--- src/rtl/shift_and_add_multiplier_if.sv ---
// Request/response bundle of the shift-and-add multiplier.
//
// Handshake: the master raises start with operands a, b; the request is taken
// on the rising edge at which the slave is idle (busy=0) and ignored
// otherwise. Completion is a single-cycle done pulse; p holds the product
// from that cycle until the next completion or reset.
//
// Signals (WIDTH = operand width):
//   start  master->slave  1        request strobe
//   a      master->slave  WIDTH    multiplicand, unsigned
//   b      master->slave  WIDTH    multiplier, unsigned
//   busy   slave->master  1        multiplication in progress
//   done   slave->master  1        one-cycle completion pulse
//   p      slave->master  2*WIDTH  registered product
interface shift_and_add_multiplier_if #(
  parameter int WIDTH = 4
);
  logic               start;
  logic [WIDTH-1:0]   a;
  logic [WIDTH-1:0]   b;
  logic               busy;
  logic               done;
  logic [2*WIDTH-1:0] p;

  modport master (
    output start, a, b,
    input  busy, done, p
  );

  modport slave (
    input  start, a, b,
    output busy, done, p
  );
endinterface

--- src/rtl/shift_and_add_multiplier.sv ---
// Sequential unsigned shift-and-add multiplier, one partial product per clock.
//
// Ports:
//   clk        rising-edge clock
//   rst_n      synchronous active-low reset
//   mul        shift_and_add_multiplier_if.slave (start/a/b in, busy/done/p out)
//   dbg_state  current FSM state (0 = IDLE, 1 = RUN)
//
// Optional build macro SAM_EARLY_TERM_EN: when defined, RUN ends after the
// step that leaves no set multiplier bits, so latency follows the position of
// the highest set bit of b (minimum one cycle). When undefined every product
// takes exactly WIDTH cycles. The product value is identical either way.
module shift_and_add_multiplier #(
  parameter int WIDTH = 4
) (
  input  logic                          clk,
  input  logic                          rst_n,
  shift_and_add_multiplier_if.slave     mul,
  output logic                          dbg_state
);

  localparam int PW = 2 * WIDTH;
  localparam int CW = $clog2(WIDTH);

  typedef enum logic {
    IDLE = 1'b0,
    RUN  = 1'b1
  } state_t;

  state_t           state_q, state_d;
  logic [PW-1:0]    mcand_q, mcand_d;
  logic [WIDTH-1:0] mlr_q,   mlr_d;
  logic [PW-1:0]    acc_q,   acc_d;
  logic [CW-1:0]    cnt_q,   cnt_d;
  logic [PW-1:0]    p_q,     p_d;
  logic             busy_q,  busy_d;
  logic             done_q,  done_d;

  logic [PW-1:0]    sum;
  logic             last;

  always_comb begin
    state_d = state_q;
    mcand_d = mcand_q;
    mlr_d   = mlr_q;
    acc_d   = acc_q;
    cnt_d   = cnt_q;
    p_d     = p_q;
    busy_d  = busy_q;
    done_d  = 1'b0;

    // mcand is shifted left once per step, so it always equals the
    // original multiplicand << cnt; no barrel shifter is needed.
    sum = acc_q + (mlr_q[0] ? mcand_q : '0);

`ifdef SAM_EARLY_TERM_EN
    // Stop once the bits still to be shifted in contribute nothing.
    last = (cnt_q == CW'(WIDTH - 1)) || (mlr_q[WIDTH-1:1] == '0);
`else
    last = (cnt_q == CW'(WIDTH - 1));
`endif

    case (state_q)
      IDLE: begin
        if (mul.start) begin
          mcand_d = {{WIDTH{1'b0}}, mul.a};
          mlr_d   = mul.b;
          acc_d   = '0;
          cnt_d   = '0;
          busy_d  = 1'b1;
          state_d = RUN;
        end
      end
      RUN: begin
        if (last) begin
          // Final step: the sum goes straight to p; done pulses in the
          // first IDLE cycle, where a new start can already be taken.
          p_d     = sum;
          done_d  = 1'b1;
          busy_d  = 1'b0;
          state_d = IDLE;
        end else begin
          acc_d   = sum;
          mcand_d = mcand_q << 1;
          mlr_d   = mlr_q >> 1;
          cnt_d   = cnt_q + CW'(1);
        end
      end
      default: begin
        state_d = IDLE;
        busy_d  = 1'b0;
      end
    endcase
  end

  always_ff @(posedge clk) begin
    if (!rst_n) begin
      state_q <= IDLE;
      mcand_q <= '0;
      mlr_q   <= '0;
      acc_q   <= '0;
      cnt_q   <= '0;
      p_q     <= '0;
      busy_q  <= 1'b0;
      done_q  <= 1'b0;
    end else begin
      state_q <= state_d;
      mcand_q <= mcand_d;
      mlr_q   <= mlr_d;
      acc_q   <= acc_d;
      cnt_q   <= cnt_d;
      p_q     <= p_d;
      busy_q  <= busy_d;
      done_q  <= done_d;
    end
  end

  assign mul.busy  = busy_q;
  assign mul.done  = done_q;
  assign mul.p     = p_q;
  assign dbg_state = state_q;

endmodule

--- src/flat_wrapper.sv ---
// flat-port wrapper written by rule: the top's interface ports become plain ports
module shift_and_add_multiplier_flat 
#(
  parameter int WIDTH = 4
)
  (clk, rst_n, dbg_state, mul_start, mul_a, mul_b, mul_busy, mul_done, mul_p);
  shift_and_add_multiplier_if #(.WIDTH(WIDTH)) mul_i ();
  input  logic clk;
  input  logic rst_n;
  output logic dbg_state;
  input wire logic [$bits(mul_i.start)-1:0] mul_start;
  input wire logic [$bits(mul_i.a)-1:0] mul_a;
  input wire logic [$bits(mul_i.b)-1:0] mul_b;
  output wire logic [$bits(mul_i.busy)-1:0] mul_busy;
  output wire logic [$bits(mul_i.done)-1:0] mul_done;
  output wire logic [$bits(mul_i.p)-1:0] mul_p;
  assign mul_i.start = mul_start;
  assign mul_i.a = mul_a;
  assign mul_i.b = mul_b;
  assign mul_busy = mul_i.busy;
  assign mul_done = mul_i.done;
  assign mul_p = mul_i.p;
  shift_and_add_multiplier #(.WIDTH(WIDTH)) u_core (.clk(clk), .rst_n(rst_n), .mul(mul_i), .dbg_state(dbg_state));
endmodule
--- config.mk ---
export PLATFORM = ihp-sg13g2
export DESIGN_NAME = shift_and_add_multiplier_flat
export DESIGN_NICKNAME = d
export VERILOG_FILES = /design/src/rtl/shift_and_add_multiplier_if.sv /design/src/rtl/shift_and_add_multiplier.sv /design/src/flat_wrapper.sv
export SDC_FILE = /design/constraint.sdc
export NUM_CORES = 1
export LEC_CHECK = 0
export BUFFER_PORTS_ARGS = -buffer_cell sg13g2_buf_2
export CAP_MARGIN = 20
export CORE_MARGIN = 25
export CORE_UTILIZATION = 35
export DETAILED_ROUTE_END_ITERATION = 12
export PLACE_DENSITY_LB_ADDON = 0.1
export REMOVE_ABC_BUFFERS = 1
export SYNTH_ARGS = -nofsm -noshare
export SYNTH_HDL_FRONTEND = slang
export SYNTH_SLANG_ARGS = --single-unit
--- constraint.sdc ---
create_clock -name clk -period 1.5 [get_ports clk]
set_clock_uncertainty 0.1 [all_clocks]
set_input_delay 0.15 -clock clk [delete_from_list [all_inputs] [get_ports clk]]
set_output_delay 0.15 -clock clk [all_outputs]
set_load 0.02 [all_outputs]
# Word-level counts from Yosys, hierarchy flattened
# Cells that the tools add are included.
[classes] addsub=2 n_eq_ne=4 mux=20 bitwise=1 n_reduce_logical=4
[op_table] operator="$mux 8" n=5
[op_table] operator="$pmux 8 s2" n=2
[op_table] operator="$add 8x8->8" n=1
[op_table] operator="$mux 4" n=2
[op_table] operator="$pmux 4 s2" n=1
[op_table] operator="$reduce_and 2->1" n=4
[op_table] operator="$ne 2x2->1 const B" n=3
[op_table] operator="$mux 1" n=5
[op_table] operator="$mux 2" n=2
[op_table] operator="$pmux 1 s2" n=2
[op_table] operator="$pmux 2 s2" n=1
[op_table] operator="$add 2x1->2 const B" n=1
[op_table] operator="$eq 2x2->1 const B" n=1
[op_table] operator="$not 1->1" n=1
[totals] reg_bits=33 in_bits=11 out_inout_bits=11 word_cells=39

# Logic depth before layout (Yosys ltp)
# Gate-level depths: netlist (run 1).
[logic_depth] ltp_word=4 depth_mapped=8

# Worst setup path after synthesis (run 1)
# OpenSTA, ideal clock, no wires.
[synth_timing] path_type="flip-flop to flip-flop" startpoint="register u_core.mcand_q[1]" endpoint="register u_core.acc_q[6]" t_arrival_ns=1.062 required_time_ns=1.281 setup_slack_ns=0.219 stages_incl_launch_ff=7 path_buffers=0 period_less_slack_ns=1.281 cell_sequence="dfrbpq_1 > nor2_2 > a221oi_1 > a21o_2 > mux2_2 > or4_1 > nand3_1"
[synth_via] elab_chain_cells=4
[synth_rtl] item="from (decl)" line="shift_and_add_multiplier.sv:31" text="logic [PW-1:0] mcand_q, mcand_d;"
[synth_rtl] item="from (signal assigned)" line="shift_and_add_multiplier.sv:108" text="mcand_q <= mcand_d;"
[synth_rtl] item="$mux 8" line="shift_and_add_multiplier.sv:54" text="sum = acc_q + (mlr_q[0] ? mcand_q : '0);"
[synth_rtl] item="$add 8x8->8" line="shift_and_add_multiplier.sv:54"
[synth_rtl] item="$mux 8" line="shift_and_add_multiplier.sv:75" text="if (last) begin"
[synth_rtl] item="$pmux 8 s2" line="shift_and_add_multiplier.sv:63" text="case (state_q)"
[synth_rtl] item="to (signal assigned)" line="shift_and_add_multiplier.sv:101" text="acc_q <= '0;"
[synth_rtl] item="to (signal assigned)" line="shift_and_add_multiplier.sv:110" text="acc_q <= acc_d;"
[synth_rtl] item="to (decl)" line="shift_and_add_multiplier.sv:33" text="logic [PW-1:0] acc_q, acc_d;"
# Every way passes these cells. The select of a mux whose other input is x is not followed.
# A chain may end at the register's enable or synchronous reset.

# Final worst setup path (run 1)
[layout_timing] startpoint="register u_core.mcand_q[1]" endpoint="register u_core.p_q[6], in the netlist u_core.mul.p[6]"
[layout_via] elab_chain_cells=2
[layout_rtl] item="$mux 8" line="shift_and_add_multiplier.sv:54"
[layout_rtl] item="$add 8x8->8" line="shift_and_add_multiplier.sv:54"
[layout_rtl] item="to (signal assigned)" line="shift_and_add_multiplier.sv:112" text="p_q <= p_d;"
[layout_rtl] item="to (decl)" line="shift_and_add_multiplier.sv:35" text="logic [PW-1:0] p_q, p_d;"
# Every way passes these cells.

==> impl_results.md, run 1 <==
* Outcome: finished, final reports clean
* Via count of the first global-routing pass at between 1500 and 2000
* Total global routing overflow at 0
* Critical path capture point type: register
* Average routed wire per standard cell at about 21 microns
* H-tree levels at 3
* Total via count after detailed routing at around 1700
* Worst hold slack after final layout at between 0.1 and 0.15 ns
* Final hold violation count at 0
* Final worst path period need at about 1.4 ns
* Diodes inserted at 0
* Layout Utilization at 0.428
* Number of synthesized register bits at 33
* Switching share of total power at 0.174
* Final cell area excluding filler cells at 4180 sq um
* Clock share of power at 0.254
* HP Class: in -> reg
* Net Sw Power at about 0.31 mW
* Port Buffers at 21
* Maximum buffer depth of the clock tree at 2
* Placed inst area at 3940 sq um
* Startpoint-to-endpoint class of the critical path: reg -> reg
* Top post-synthesis cells by area: sg13g2_dfrbpq_1 (46%), sg13g2_a21oi_1 (7.3%), sg13g2_nand2_1 (5.2%)
* Post-DP HPWL at between 5000 and 6000 microns
* Leakage dissipation at between 300 and 400 nW
* Maximum number of pins on one net before global-route repair at 9
* Share of layout cells above drive strength 1 at 0.131
* TritonCTS clock tree: done
* Synth-to-Final Area Change at 19.5%
* Pins over their fanout limit at 0
* Buffer type at the clock tree root: sg13g2_buf_4
* Synthesis Warnings at 1
* Worst hold path endpoint: u_core.mlr_q[2]
* Number of iterations in the first detailed-routing pass at 4
* Mean number of vias per cell at between 5 and 6
* Number of maximum-capacitance violations at 0
* Number of remaining DRC errors at 0
* Final-report max-slew violation count at 0
* Part of the power in combinational logic at 0.067
* Clock latency reported for the late side of the worst-skew pair at between 0.2 and 0.25 ns
* Effective utilization at floorplan at 0.358
* Detailed-route wire length at 6650 microns
* Clock-pin slew of the registers on the worst-case setup and hold paths at around 0.04 ns
* Flop pwr share at 0.679
* Worst IR Drop VDD at around 3.1 mV
* TritonCTS sink count at 33
* Final GP Congestion at roughly 0.49
* WP data arrival at 1.44 ns
* Synthesized instance count at between 200 and 250
* Number of nets with antenna violations after routing at 0
* Power Internal at between 1 and 1.5 mW
* Die width at approximately 150 microns
* Worst Max-Slew Pin Slew at 0.260 ns
* R2R Setup Slk at 0.08 ns
* Number of buffers created by CTS at 9
* Rel. slew slack at 0.896
* Number of well taps at 0
* Sequential fraction of the synthesis area at 0.462
* Launch instance of the worst min-delay path: mul_b[2]
* Maximum net fanout on the critical path at 7
* Required time worst endpoint at 1.52 ns
* Number of placement rows at 26
* Pwr per Cell Area at roughly 430 nW/um^2
* Top-Level Pins at 22
* Final setup TNS at 0 ns
* Length in cells of the worst reg-to-reg path at 6
* Cell type with the largest total area after synthesis: sg13g2_dfrbpq_1
* # nets final at 319
* Synthesized area per cell at 15.0 sq um
* Delay contributed by the slowest stage of the critical path at approximately 0.26 ns
* Antenna violations before repair at 0
* Area share of the largest cell type after synthesis at 0.462
* Area of the mapped netlist at between 3000 and 4000 sq um
* Maximum achievable frequency at 705 MHz
* Die H at 150 microns
* Filler cells at ~640
* Area of the die at 22500 sq um
* Combined global-route utilization of all metal layers at 0.0454
* Number of unique standard cell types used by synthesis at 35
* Cells on Worst Hold Path at 6
* Slowest stage cell, crit path: sg13g2_dfrbpq_1
* Number of failing setup endpoints in the final timing report at 0
* Placeable Area at a little under 10000 sq um
* Worst R2R End: u_core.mul.p[6]
* Wire length of the first global-routing pass at between 10000 and 15000 microns
* Portion of the clock cycle consumed by the worst path in the final layout at 0.946
* Worst Setup Start Kind: register
* Detailed router's first-iteration violation count at 92
* Crit Reg-Reg Startpoint: u_core.mcand_q[1]
* Sequence of cells on the critical path: nor2_2 -> a221oi_1 -> a21o_2 -> nand4_1 -> and4_1 -> or3_1
power groups by stage:
| stage | Combinational (mW) | Clock [mW] | Sequential (mW) |
|---|---|---|---|
| floorplan | 0.0602 | 0 | 1.24 |
| global placement | 0.117 | 0 | 1.24 |
| detailed placement | 0.117 | 0 | 1.24 |
| CTS | 0.122 | 0.483 | 1.23 |
| global route | 0.141 | 0.538 | 1.23 |
| finish | 0.121 | 0.460 | 1.23 |
cell usage in the layout, fill, tap and decap left out, drive strengths merged:
master	count
nand3b	1
dfrbpq	33
dlygate4sd3	3
buf	52
or4	2
or2	3
a22oi	3
nor2	26
and3	2
xnor2	6
and4	1
nand2	27
a21o	2
a221oi	4
mux2	3
o21ai	20
xor2	3
nor3	3
nand4	2
nand3	14
a21oi	28
tiehi	33
and2	12
or3	5
nand2b	3
nor2b	8
inv	14
state kept, by name, indices dropped and copies added (netlist names):
| signal | count |
|---|---|
| u_core.mul.p | 8 |
| u_core.mcand_q | 8 |
| u_core.mul.busy | 1 |
| u_core.acc_q | 8 |
| u_core.cnt_q | 2 |
| u_core.dbg_state | 1 |
| u_core.mlr_q | 4 |
| u_core.mul.done | 1 |
final cells by class:
class                           instances  area, sq um  share of cell area
Timing Repair Buffer                   46          414              0.0990
Inverter                                7         38.1             0.00912
Tie cell                               33          240              0.0573
Sequential cell                        33         1620               0.388
Multi-Input combinational cell        178         1700               0.406
Clock buffer                            9          131              0.0313
Clock inverter                          7         38.1             0.00912
routing by layer:
metal	vias to the layer above	wire, microns	track usage	share of wire
Metal5	-	0	0	0
Metal4	0	91	0	0.014
Metal3	25	3000	0.0719	0.45
Metal2	757	3550	0.114	0.53
Metal1	948	-	-	-
how the worst max path moves through the flow:
stage                                 start               to  slack (ns)
after detailed placement  u_core.mcand_q[1]  u_core.mul.p[6]        0.10
after floorplan            u_core.dbg_state  u_core.acc_q[4]        0.19
final                     u_core.mcand_q[1]  u_core.mul.p[6]        0.08
after global placement    u_core.mcand_q[1]  u_core.mul.p[6]        0.14
after global routing      u_core.mcand_q[1]  u_core.mul.p[6]      -0.005
after CTS                 u_core.mcand_q[1]  u_core.mul.p[6]        0.08
stage by stage:
stage / power, mW / setup slack (ns) / std cells
6_report: 1.81 / 0.0806 / 313
5_1_grt: 1.91 / -0.00514 / 313
4_1_cts: 1.83 / 0.0831 / 311
3_5_place_dp: 1.36 / 0.103 / 292
3_3_place_gp: 1.36 / 0.136 / 292
2_1_floorplan: 1.30 / 0.194 / 251
synth_stat cells:
cell type / number
sg13g2_dfrbpq_1: 33
sg13g2_a21oi_1: 28
sg13g2_nand2_1: 25
sg13g2_nor2_1: 25
sg13g2_o21ai_1: 20
sg13g2_nand3_1: 14
sg13g2_and2_1: 12
sg13g2_buf_1: 8
sg13g2_nor2b_1: 8
sg13g2_inv_1: 7
sg13g2_xnor2_1: 6
sg13g2_a221oi_1: 4
sg13g2_or3_1: 4
sg13g2_a22oi_1: 3
sg13g2_buf_2: 3
sg13g2_nand2b_1: 3
sg13g2_nor3_1: 3
sg13g2_xor2_1: 3
sg13g2_and3_1: 2
sg13g2_buf_4: 2
sg13g2_mux2_1: 2
sg13g2_nand2_2: 2
sg13g2_nand4_1: 2
sg13g2_or2_1: 2
sg13g2_or4_1: 2
sg13g2_a21o_1: 1
sg13g2_a21o_2: 1
sg13g2_and4_1: 1
sg13g2_buf_8: 1
sg13g2_mux2_2: 1
sg13g2_nand3b_1: 1
sg13g2_nor2_2: 1
sg13g2_or2_2: 1
sg13g2_or3_2: 1
sg13g2_tiehi: 1
cells by family (layout without fill, tap and decap cells):
logic type | count (synthesis) | after routing | share of synthesized area
flip-flops | 33 | 33 | 0.462
multiplexers | 3 | 3 | 0.0161
XOR/XNOR | 9 | 9 | 0.0374
buffers and inverters | 21 | 69 | 0.0503
other | 1 | 33 | 0.00208
AND/OR/NAND/NOR | 109 | 109 | 0.273
AO/OA/AOI/OAI | 57 | 57 | 0.158
repair_timing:
item,CTS,global route
setup buffers,0,2
endpoints found under the hold margin,4,0
gates resized for setup,0,2
endpoints found under the setup margin,0,4
hold buffers,3,0
worst max-delay path, delay by kind of cell (launching register included):
family / cells / cell delay [ns]
AND/OR/NAND/NOR: 4 / 0.53
AO/OA/AOI/OAI: 2 / 0.43
flip-flops: 1 / 0.26
Note: power is estimated with default switching activity, not from simulation.
==> inputs of run 2 (changes only) <==
--- a/config.mk
+++ b/config.mk
@@ -9,5 +9,5 @@
 export CAP_MARGIN = 20
 export CORE_MARGIN = 25
-export CORE_UTILIZATION = 35
+export CORE_UTILIZATION = 55
 export DETAILED_ROUTE_END_ITERATION = 12
 export PLACE_DENSITY_LB_ADDON = 0.1
==> constraint.sdc (replaced) <==
create_clock -name clk -period 1.5 [get_ports clk]
set_clock_uncertainty 0.1 [all_clocks]
set_input_delay 0.3 -clock clk [delete_from_list [all_inputs] [get_ports clk]]
set_output_delay 0.3 -clock clk [all_outputs]
set_load 0.02 [all_outputs]
==> run 2 against run 1 <==
  * Design area decreased by 1.6%
  * Sequential power about the same
  * Register-to-register slack about the same
  * Power decreased by 1.3%
  * Clock power decreased by 3%
  * Critical path depth unchanged
  * Non-clock buffer count decreased by 4
  * Wire length decreased by 10%
  * Critical path type unchanged
  * Critical endpoint unchanged
  * Largest cell class unchanged
==> impl_results.md, run 2 (synthesized netlist as in run 1, its figures left out) <==
* Slowest stage cell, crit path: sg13g2_dfrbpq_1
* Required time worst endpoint at 1.50 ns (-0.02 ns)
* Maximum buffer depth of the clock tree at 2 (unchanged)
* Crit Reg-Reg Startpoint: u_core.mcand_q[1]
* Total global routing overflow at 0 (unchanged)
* Final-report max-slew violation count at 0 (unchanged)
* Post-place setup slack at 0.111 ns (+0.00879 ns)
* Area of the die at 16800 sq um (-25%)
* Die H at 130 microns (-13%)
* Via count of the first global-routing pass at 1699 (-4.8%)
* Maximum achievable frequency at 711 MHz (+0.94%)
* Length in cells of the worst reg-to-reg path at 6 (unchanged)
* Worst Setup Start Kind: register
* Number of buffers and inverters on the critical path at 0 (unchanged)
* Metal3 GRT Util at 0.0768 (+0.00491)
* Number of nets with antenna violations after routing at 0 (unchanged)
* Filler cells at 328 (-49%)
* Maximum number of pins on one net before global-route repair at 9 (unchanged)
* Number of remaining DRC errors at 0 (unchanged)
* HP Class: in -> reg
* Leakage dissipation at 130 nW (-64%)
* Clock-pin slew of the registers on the worst-case setup and hold paths at 0.04 ns (about the same)
* H-tree levels at 3 (unchanged)
* Cells on Worst Hold Path at 3 (-3)
* Number of failing setup endpoints in the final timing report at 0 (unchanged)
* Wire length of the first global-routing pass at 9810 microns (-11%)
* Leading cell types in the layout, fill and taps excluded: sg13g2_tiehi (33), sg13g2_dfrbpq_1 (31), sg13g2_a21oi_1 (28), sg13g2_nor2_1 (25), sg13g2_nand2_1 (25)
* Number of placement rows at 20 (-23%)
* Placeable Area at 5990 sq um (-39%)
* Global-route Metal4 utilization at 0 (unchanged)
* Buffer type at the clock tree root: sg13g2_buf_4
* Category of cells accounting for the largest share of critical-path delay: simple AND/OR/NAND/NOR gates
* Number of iterations in the first detailed-routing pass at 4 (unchanged)
* TritonCTS sink count at 33 (unchanged)
* Share of layout cells above drive strength 1 at 0.136 (+0.00493)
* Pwr per Cell Area at 434 nW/um^2 (+0.28%)
* Worst Max-Slew Pin Slew at 0.246 ns (-0.0140 ns)
* Worst IR Drop VDD at 4.02 mV (+31%)
* Total power at 1.78 mW (-1.3%)
* Average routed wire per standard cell at 19.3 microns (-9.0%)
* Min setup slack post-route at 0.0938 ns (+0.0132 ns)
* Maximum net fanout on the critical path at 7 (unchanged)
* Rel. slew slack at 0.902 (+0.00558)
* Effective utilization at floorplan at 0.584 (+0.226)
* Final setup TNS at 0 ns (unchanged)
* Gr busiest metal: Metal2
* Antenna violations before repair at 0 (unchanged)
* Detailed router's first-iteration violation count at 103 (+12%)
* Startpoint-to-endpoint class of the critical path: reg -> reg
* Sequence of cells on the critical path: nor2_2 -> a221oi_1 -> a21o_2 -> nand4_1 -> and4_1 -> or3_1
* Final cell area excluding filler cells at 4110 sq um (-1.6%)
* Mean number of vias per cell at 5.48 (-0.87%)
* Area occupied by multi-input gates at 1700 sq um (unchanged)
* Clock latency reported for the late side of the worst-skew pair at 0.22 ns (about the same)
* Worst R2R End: u_core.mul.p[6]
* Final GP Congestion at 0.466 (-5.1%)
* Layout Utilization at 0.687 (+0.259)
* Pins over their fanout limit at 0 (unchanged)
* R2R Setup Slk at 0.09 ns (about the same)
* Placed inst area at 3930 sq um (-0.28%)
* Number of buffers created by CTS at 9 (unchanged)
* Diodes inserted at 0 (unchanged)
* Combined global-route utilization of all metal layers at 0.0502 (+0.00479)
* Total via count after detailed routing at 1693 (-2.1%)
* Outcome: finished, final reports clean
* Number of maximum-capacitance violations at 0 (unchanged)
* Delay contributed by the slowest stage of the critical path at 0.26 ns (about the same)
* Final worst path period need at 1.41 ns (-0.0132 ns)
* Detailed-route wire length at 5970 microns (-10%)
* TritonCTS clock tree: done
* Worst hold path endpoint: u_core.mlr_q[3]
* Port Buffers at 21 (unchanged)
* Number of well taps at 0 (unchanged)
* Final hold violation count at 0 (unchanged)
* Critical path capture point type: register
* Launch instance of the worst min-delay path: mul_b[3]
* Top-Level Pins at 22 (unchanged)
* # nets final at 315 (-1.3%)
* Storage element area at 1620 sq um (unchanged)
* Die width at 130 microns (-13%)
* Synth-to-Final Area Change at 17.6%
* WP data arrival at 1.41 ns (-0.03 ns)
* GRT Metal2 Usage at 0.130 (+0.0154)
* Most common cell after layout, fill and taps aside: sg13g2_tiehi
* Portion of the clock cycle consumed by the worst path in the final layout at 0.937 (-0.00881)
* Post-DP HPWL at 4820 microns (-5.1%)
## run 2: layer usage
layer   vias to the layer above  routed length, microns
Metal2                      717                    3240
Metal3                       35                    2540
Metal4                        0                     197
Metal1                      941                       -
Metal5                        -                       0
## run 2: tightest hold or removal path, stage by stage
cell	delay [ns]
sg13g2_buf_2	0.06
sg13g2_nand2_1	0.03
sg13g2_a21oi_1	0.05
## run 2: worst max-delay path by stage
stage | from | end | depth (start not counted)
after floorplan | u_core.dbg_state | u_core.acc_q[4] | 3
after global placement | u_core.mcand_q[1] | u_core.mul.p[6] | 6
after detailed placement | u_core.mcand_q[2] | u_core.mul.p[6] | 6
after CTS | u_core.mcand_q[1] | u_core.mul.p[6] | 6
after global routing | u_core.mcand_q[1] | u_core.acc_q[5] | 7
final | u_core.mcand_q[1] | u_core.mul.p[6] | 6
## run 2: timing repair
action / in CTS / in global routing
endpoints found under the setup margin: 0 / 2
setup buffers: 0 / 1
hold buffers: 0 / 0
gates resized for setup: 0 / 2
## run 2: cell type report
type / count / share of cell area
flip-flops and latches: 33 / 0.394
repair buffers: 42 / 0.0847
tie cells: 33 / 0.0583
inverters: 7 / 0.00927
multi-input cells: 178 / 0.413
clock buffers: 9 / 0.0318
clock inverters: 7 / 0.00927
## run 2: per-stage QoR
step,instances,hold WS [ns]
after floorplan,251,0.178
final,309,0.155
after CTS,308,0.147
after global placement,292,0.172
after detailed placement,292,0.175
after global routing,309,0.148
## run 2: power breakdown
part	internal [mW]	switching [mW]	total, mW
clock network	0.233	0.210	0.444
logic	0.0396	0.0716	0.111
registers	1.21	0.0151	1.23
total	1.49	0.297	1.78
==> inputs of run 3 (changes only) <==
- ABC_AREA: default -> 1
- CTS_CLUSTER_SIZE: default -> 6
==> run 3 against run 2 <==
  * Count of clock-buffer cells in the layout is the same
  * Non-clock buffer count fell by 4
  * Sequential share of layout area grew 5.5 points
==> impl_results.md, run 3 <==
* Non-Filler Instances at 265 (-14%)
* Number of maximum-capacitance violations at 0 (unchanged)
* Die width at 123 microns (-5.0%)
* Worst hold path endpoint: u_core.mcand_q[0]
* Outcome: finished, final reports clean
* Detailed router's first-iteration violation count at 113 (+9.7%)
* Crit Reg-Reg Startpoint: u_core.mlr_q[0]
* Average routed wire per standard cell at 18.7 microns (-3.2%)
* Delay contributed by the slowest stage of the critical path at 0.23 ns (-0.03 ns)
* Combined global-route utilization of all metal layers at 0.0470 (-0.00324)
* Area of the die at 15200 sq um (-9.7%)
* Top-Level Pins at 22 (unchanged)
* Top post-synthesis cells by area: sg13g2_dfrbpq_1 (55%), sg13g2_a21oi_1 (9.5%), sg13g2_nand2_1 (6.9%)
* Share of layout cells above drive strength 1 at 0.162 (+0.0263)
* Sequence of cells on the critical path: nand3_1 -> o21ai_1 -> nand2_1 -> nand2_2 -> nand2_2 -> nand2_2 -> nand2_2 -> nand2_2 -> nand2_2 -> nand2_2 -> nand2_2 -> nand3_1 -> nand3_1 -> a21oi_1
* WP data arrival at 1.44 ns (+0.03 ns)
* Portion of the clock cycle consumed by the worst path in the final layout at 0.963 (+0.0252)
* Routed length on Metal4 at 241 microns (+22%)
* Detailed-route wire length at 4960 microns (-17%)
* Cell type with the largest total area after synthesis: sg13g2_dfrbpq_1
* H-tree levels at 3 (unchanged)
* Placed instance count at 248 (-15%)
* Area share of the largest cell type after synthesis at 0.548 (+0.0853)
* Total length of routed Metal3 wires at 2120 microns (-16%)
* Critical path capture point type: register
* Pins over their fanout limit at 0 (unchanged)
* Total via count after detailed routing at 1391 (-18%)
* Final GP Congestion at 0.470 (+0.92%)
* Number of synthesized register bits at 33 (unchanged)
* Clock latency reported for the late side of the worst-skew pair at 0.22 ns (about the same)
* Part of the power in combinational logic at 0.064 (+0.002)
* Buffer type at the clock tree root: sg13g2_buf_4
* Worst Setup Start Kind: register
* Leading register cell type out of synthesis: sg13g2_dfrbpq_1
* Sequential fraction of the synthesis area at 0.548 (+0.0853)
* Power Internal at 1.50 mW (+0.76%)
* TritonCTS clock tree: done
* Count of hold-fix buffers inserted at cts at 0 (unchanged)
* Final worst path period need at 1.44 ns (+0.0379 ns)
* Wire length of the first global-routing pass at 8180 microns (-17%)
* Filler cells at 223 (-32%)
* # nets final at 271 (-14%)
* Synthesis Warnings at 1 (unchanged)
* Number of buffers and inverters on the critical path at 0 (unchanged)
* Final hold violation count at 0 (unchanged)
* Port Buffers at 21 (unchanged)
* Number of failing setup endpoints in the final timing report at 0 (unchanged)
* Maximum achievable frequency at 692 MHz (-2.6%)
* TritonCTS sink count at 33 (unchanged)
* Synthesized instance count at 186 (-20%)
* Number of remaining DRC errors at 0 (unchanged)
* Number of buffers created by CTS at 9 (unchanged)
* Length in cells of the worst reg-to-reg path at 14 (+8)
* Slowest stage cell, crit path: sg13g2_dfrbpq_2
* Flop pwr share at 0.691 (+0.002)
* Area of the mapped netlist at 2950 sq um (-16%)
* Mean number of vias per cell at 5.25 (-4.2%)
* Most common cell after layout, fill and taps aside: sg13g2_tiehi
* Clock-pin slew of the registers on the worst-case setup and hold paths at 0.04 ns (about the same)
* Pwr per Cell Area at 499 nW/um^2 (+15%)
* Number of iterations in the first detailed-routing pass at 4 (unchanged)
* Ranking of synthesized cells by instance count: sg13g2_dfrbpq_1 (33), sg13g2_a21oi_1 (31), sg13g2_nand2_1 (28)
* Cell repeated most along the worst path: sg13g2_nand2_2
* Most used standard cell by instance count after synthesis: sg13g2_dfrbpq_1
* Total power at 1.80 mW (+0.95%)
* Area occupied by multi-input gates at 1180 sq um (-30%)
* Via count of the first global-routing pass at 1417 (-17%)
* Storage element area at 1620 sq um (unchanged)
* HP Class: in -> reg
* Net Sw Power at 0.303 mW (+1.9%)
* Synthesized area per cell at 15.9 sq um (+5.8%)
* Clock share of power at 0.245 (-0.004)
* R2R Setup Slk at 0.06 ns (-0.04 ns)
* DRT Metal2 WL at 2590 microns (-20%)
* Worst IR Drop VDD at 3.87 mV (-3.7%)
* Switching share of total power at 0.168 (+0.00159)
* Launch instance of the worst min-delay path: mul_a[0]
* Synth-to-Final Area Change at 22.2%
* Required time worst endpoint at 1.49 ns (about the same)
* Number of nets with antenna violations after routing at 0 (unchanged)
* Category of cells accounting for the largest share of critical-path delay: simple AND/OR/NAND/NOR gates
* Effective utilization at floorplan at 0.599 (+0.0147)
* Maximum net fanout on the critical path at 8 (+1)
* Total global routing overflow at 0 (unchanged)
* Die H at 123 microns (-5.0%)
* Number of well taps at 0 (unchanged)
* Leading cell types in the layout, fill and taps excluded: sg13g2_tiehi (33), sg13g2_a21oi_1 (31), sg13g2_dfrbpq_1 (31), sg13g2_nand2_1 (28), sg13g2_buf_2 (22)
* Worst Max-Slew Pin Slew at 0.276 ns (+0.0300 ns)
* Cells on Worst Hold Path at 3 (unchanged)
* Post-DP HPWL at 3960 microns (-18%)
* Antenna violations before repair at 0 (unchanged)
* Maximum number of pins on one net before global-route repair at 9 (unchanged)
* Number of placement rows at 18 (-10%)
* Placeable Area at 4930 sq um (-18%)
* Startpoint-to-endpoint class of the critical path: reg -> reg
* Leakage dissipation at 102 nW (-21%)
* Maximum buffer depth of the clock tree at 2 (unchanged)
* Number of unique standard cell types used by synthesis at 18 (-49%)
* Final-report max-slew violation count at 0 (unchanged)
* Diodes inserted at 0 (unchanged)
* Rel. slew slack at 0.890 (-0.0120)
* Worst R2R End: u_core.acc_q[7]
-- run 3: changes by cell type in the layout (fill, tap and decap cells not counted), sizes merged, moves of 5 or more --
cell / delta
and2: -12
xnor2: -5
nand2: +9
inv: +8
nor2b: +5
or3: -5
nor2: -17
-- run 3: kinds of logic (layout without fill, tap and decap cells) --
logic type / after synthesis / count (layout) / synth area share
AOI/OAI and AO/OA: 53 / 53 / 0.167
xor gates and xnor gates: 7 / 7 / 0.0344
buffers and inverters: 22 / 69 / 0.0504
DFF: 33 / 33 / 0.548
other: 1 / 33 / 0.00246
and+or+nand+nor: 70 / 70 / 0.199
-- run 3: timing repair --
| item | in CTS | in global routing |
|---|---|---|
| setup buffers | 0 | 1 |
| gates resized for setup | 0 | 3 |
| setup endpoints to repair | 0 | 4 |
-- run 3: power groups by stage --
| stage | registers, mW | logic, mW | clock network [mW] |
|---|---|---|---|
| floorplan | 1.26 | 0.0588 | 0 |
| global placement | 1.25 | 0.107 | 0 |
| detailed placement | 1.26 | 0.111 | 0 |
| CTS | 1.24 | 0.111 | 0.453 |
| global route | 1.25 | 0.132 | 0.490 |
| finish | 1.24 | 0.115 | 0.442 |
-- run 3: worst min-delay path, cell delays in order --
cell            delay, ns
sg13g2_buf_2         0.06
sg13g2_a22oi_1       0.07
sg13g2_nor2_1        0.04
-- run 3: metrics by stage --
| stage | area (sq um) | setup WS, ns | TNS [ns] | hold WS, ns | utilization |
|---|---|---|---|---|---|
| finish | 3610 | 0.0560 | 0 | 0.174 | 0.731 |
| global route | 3610 | -0.0278 | -0.0920 | 0.160 | 0.731 |
| CTS | 3590 | 0.0288 | 0 | 0.164 | 0.729 |
| detailed placement | 3430 | 0.0417 | 0 | 0.190 | 0.695 |
| global placement | 3430 | 0.102 | 0 | 0.178 | 0.695 |
| floorplan | 3120 | -0.114 | -0.672 | 0.175 | - |
-- run 3: routing by layer --
metal / global-route usage / share of wire
Metal5: 0 / 0
Metal4: 0.00148 / 0.049
Metal3: 0.0739 / 0.43
Metal2: 0.118 / 0.52
-- run 3: area by class of cell --
type | instances | area share
clock inverter | 7 | 0.0106
inverter | 15 | 0.0231
timing repair buffer | 38 | 0.0875
multi-input combinational | 130 | 0.327
sequential | 33 | 0.449
clock buffer | 9 | 0.0362
tie | 33 | 0.0664
-- run 3: how the worst max path moves through the flow --
stage	to	cells after the start	startpoint	slack, ns
finish	u_core.acc_q[7]	14	u_core.mlr_q[0]	0.06
global route	u_core.mul.p[7]	15	u_core.mlr_q[0]	-0.03
CTS	u_core.acc_q[7]	13	u_core.mlr_q[0]	0.03
detailed placement	u_core.acc_q[7]	13	u_core.mlr_q[0]	0.04
global placement	u_core.acc_q[6]	13	u_core.mlr_q[0]	0.10
floorplan	u_core.mlr_q[0]	6	u_core.dbg_state	-0.11
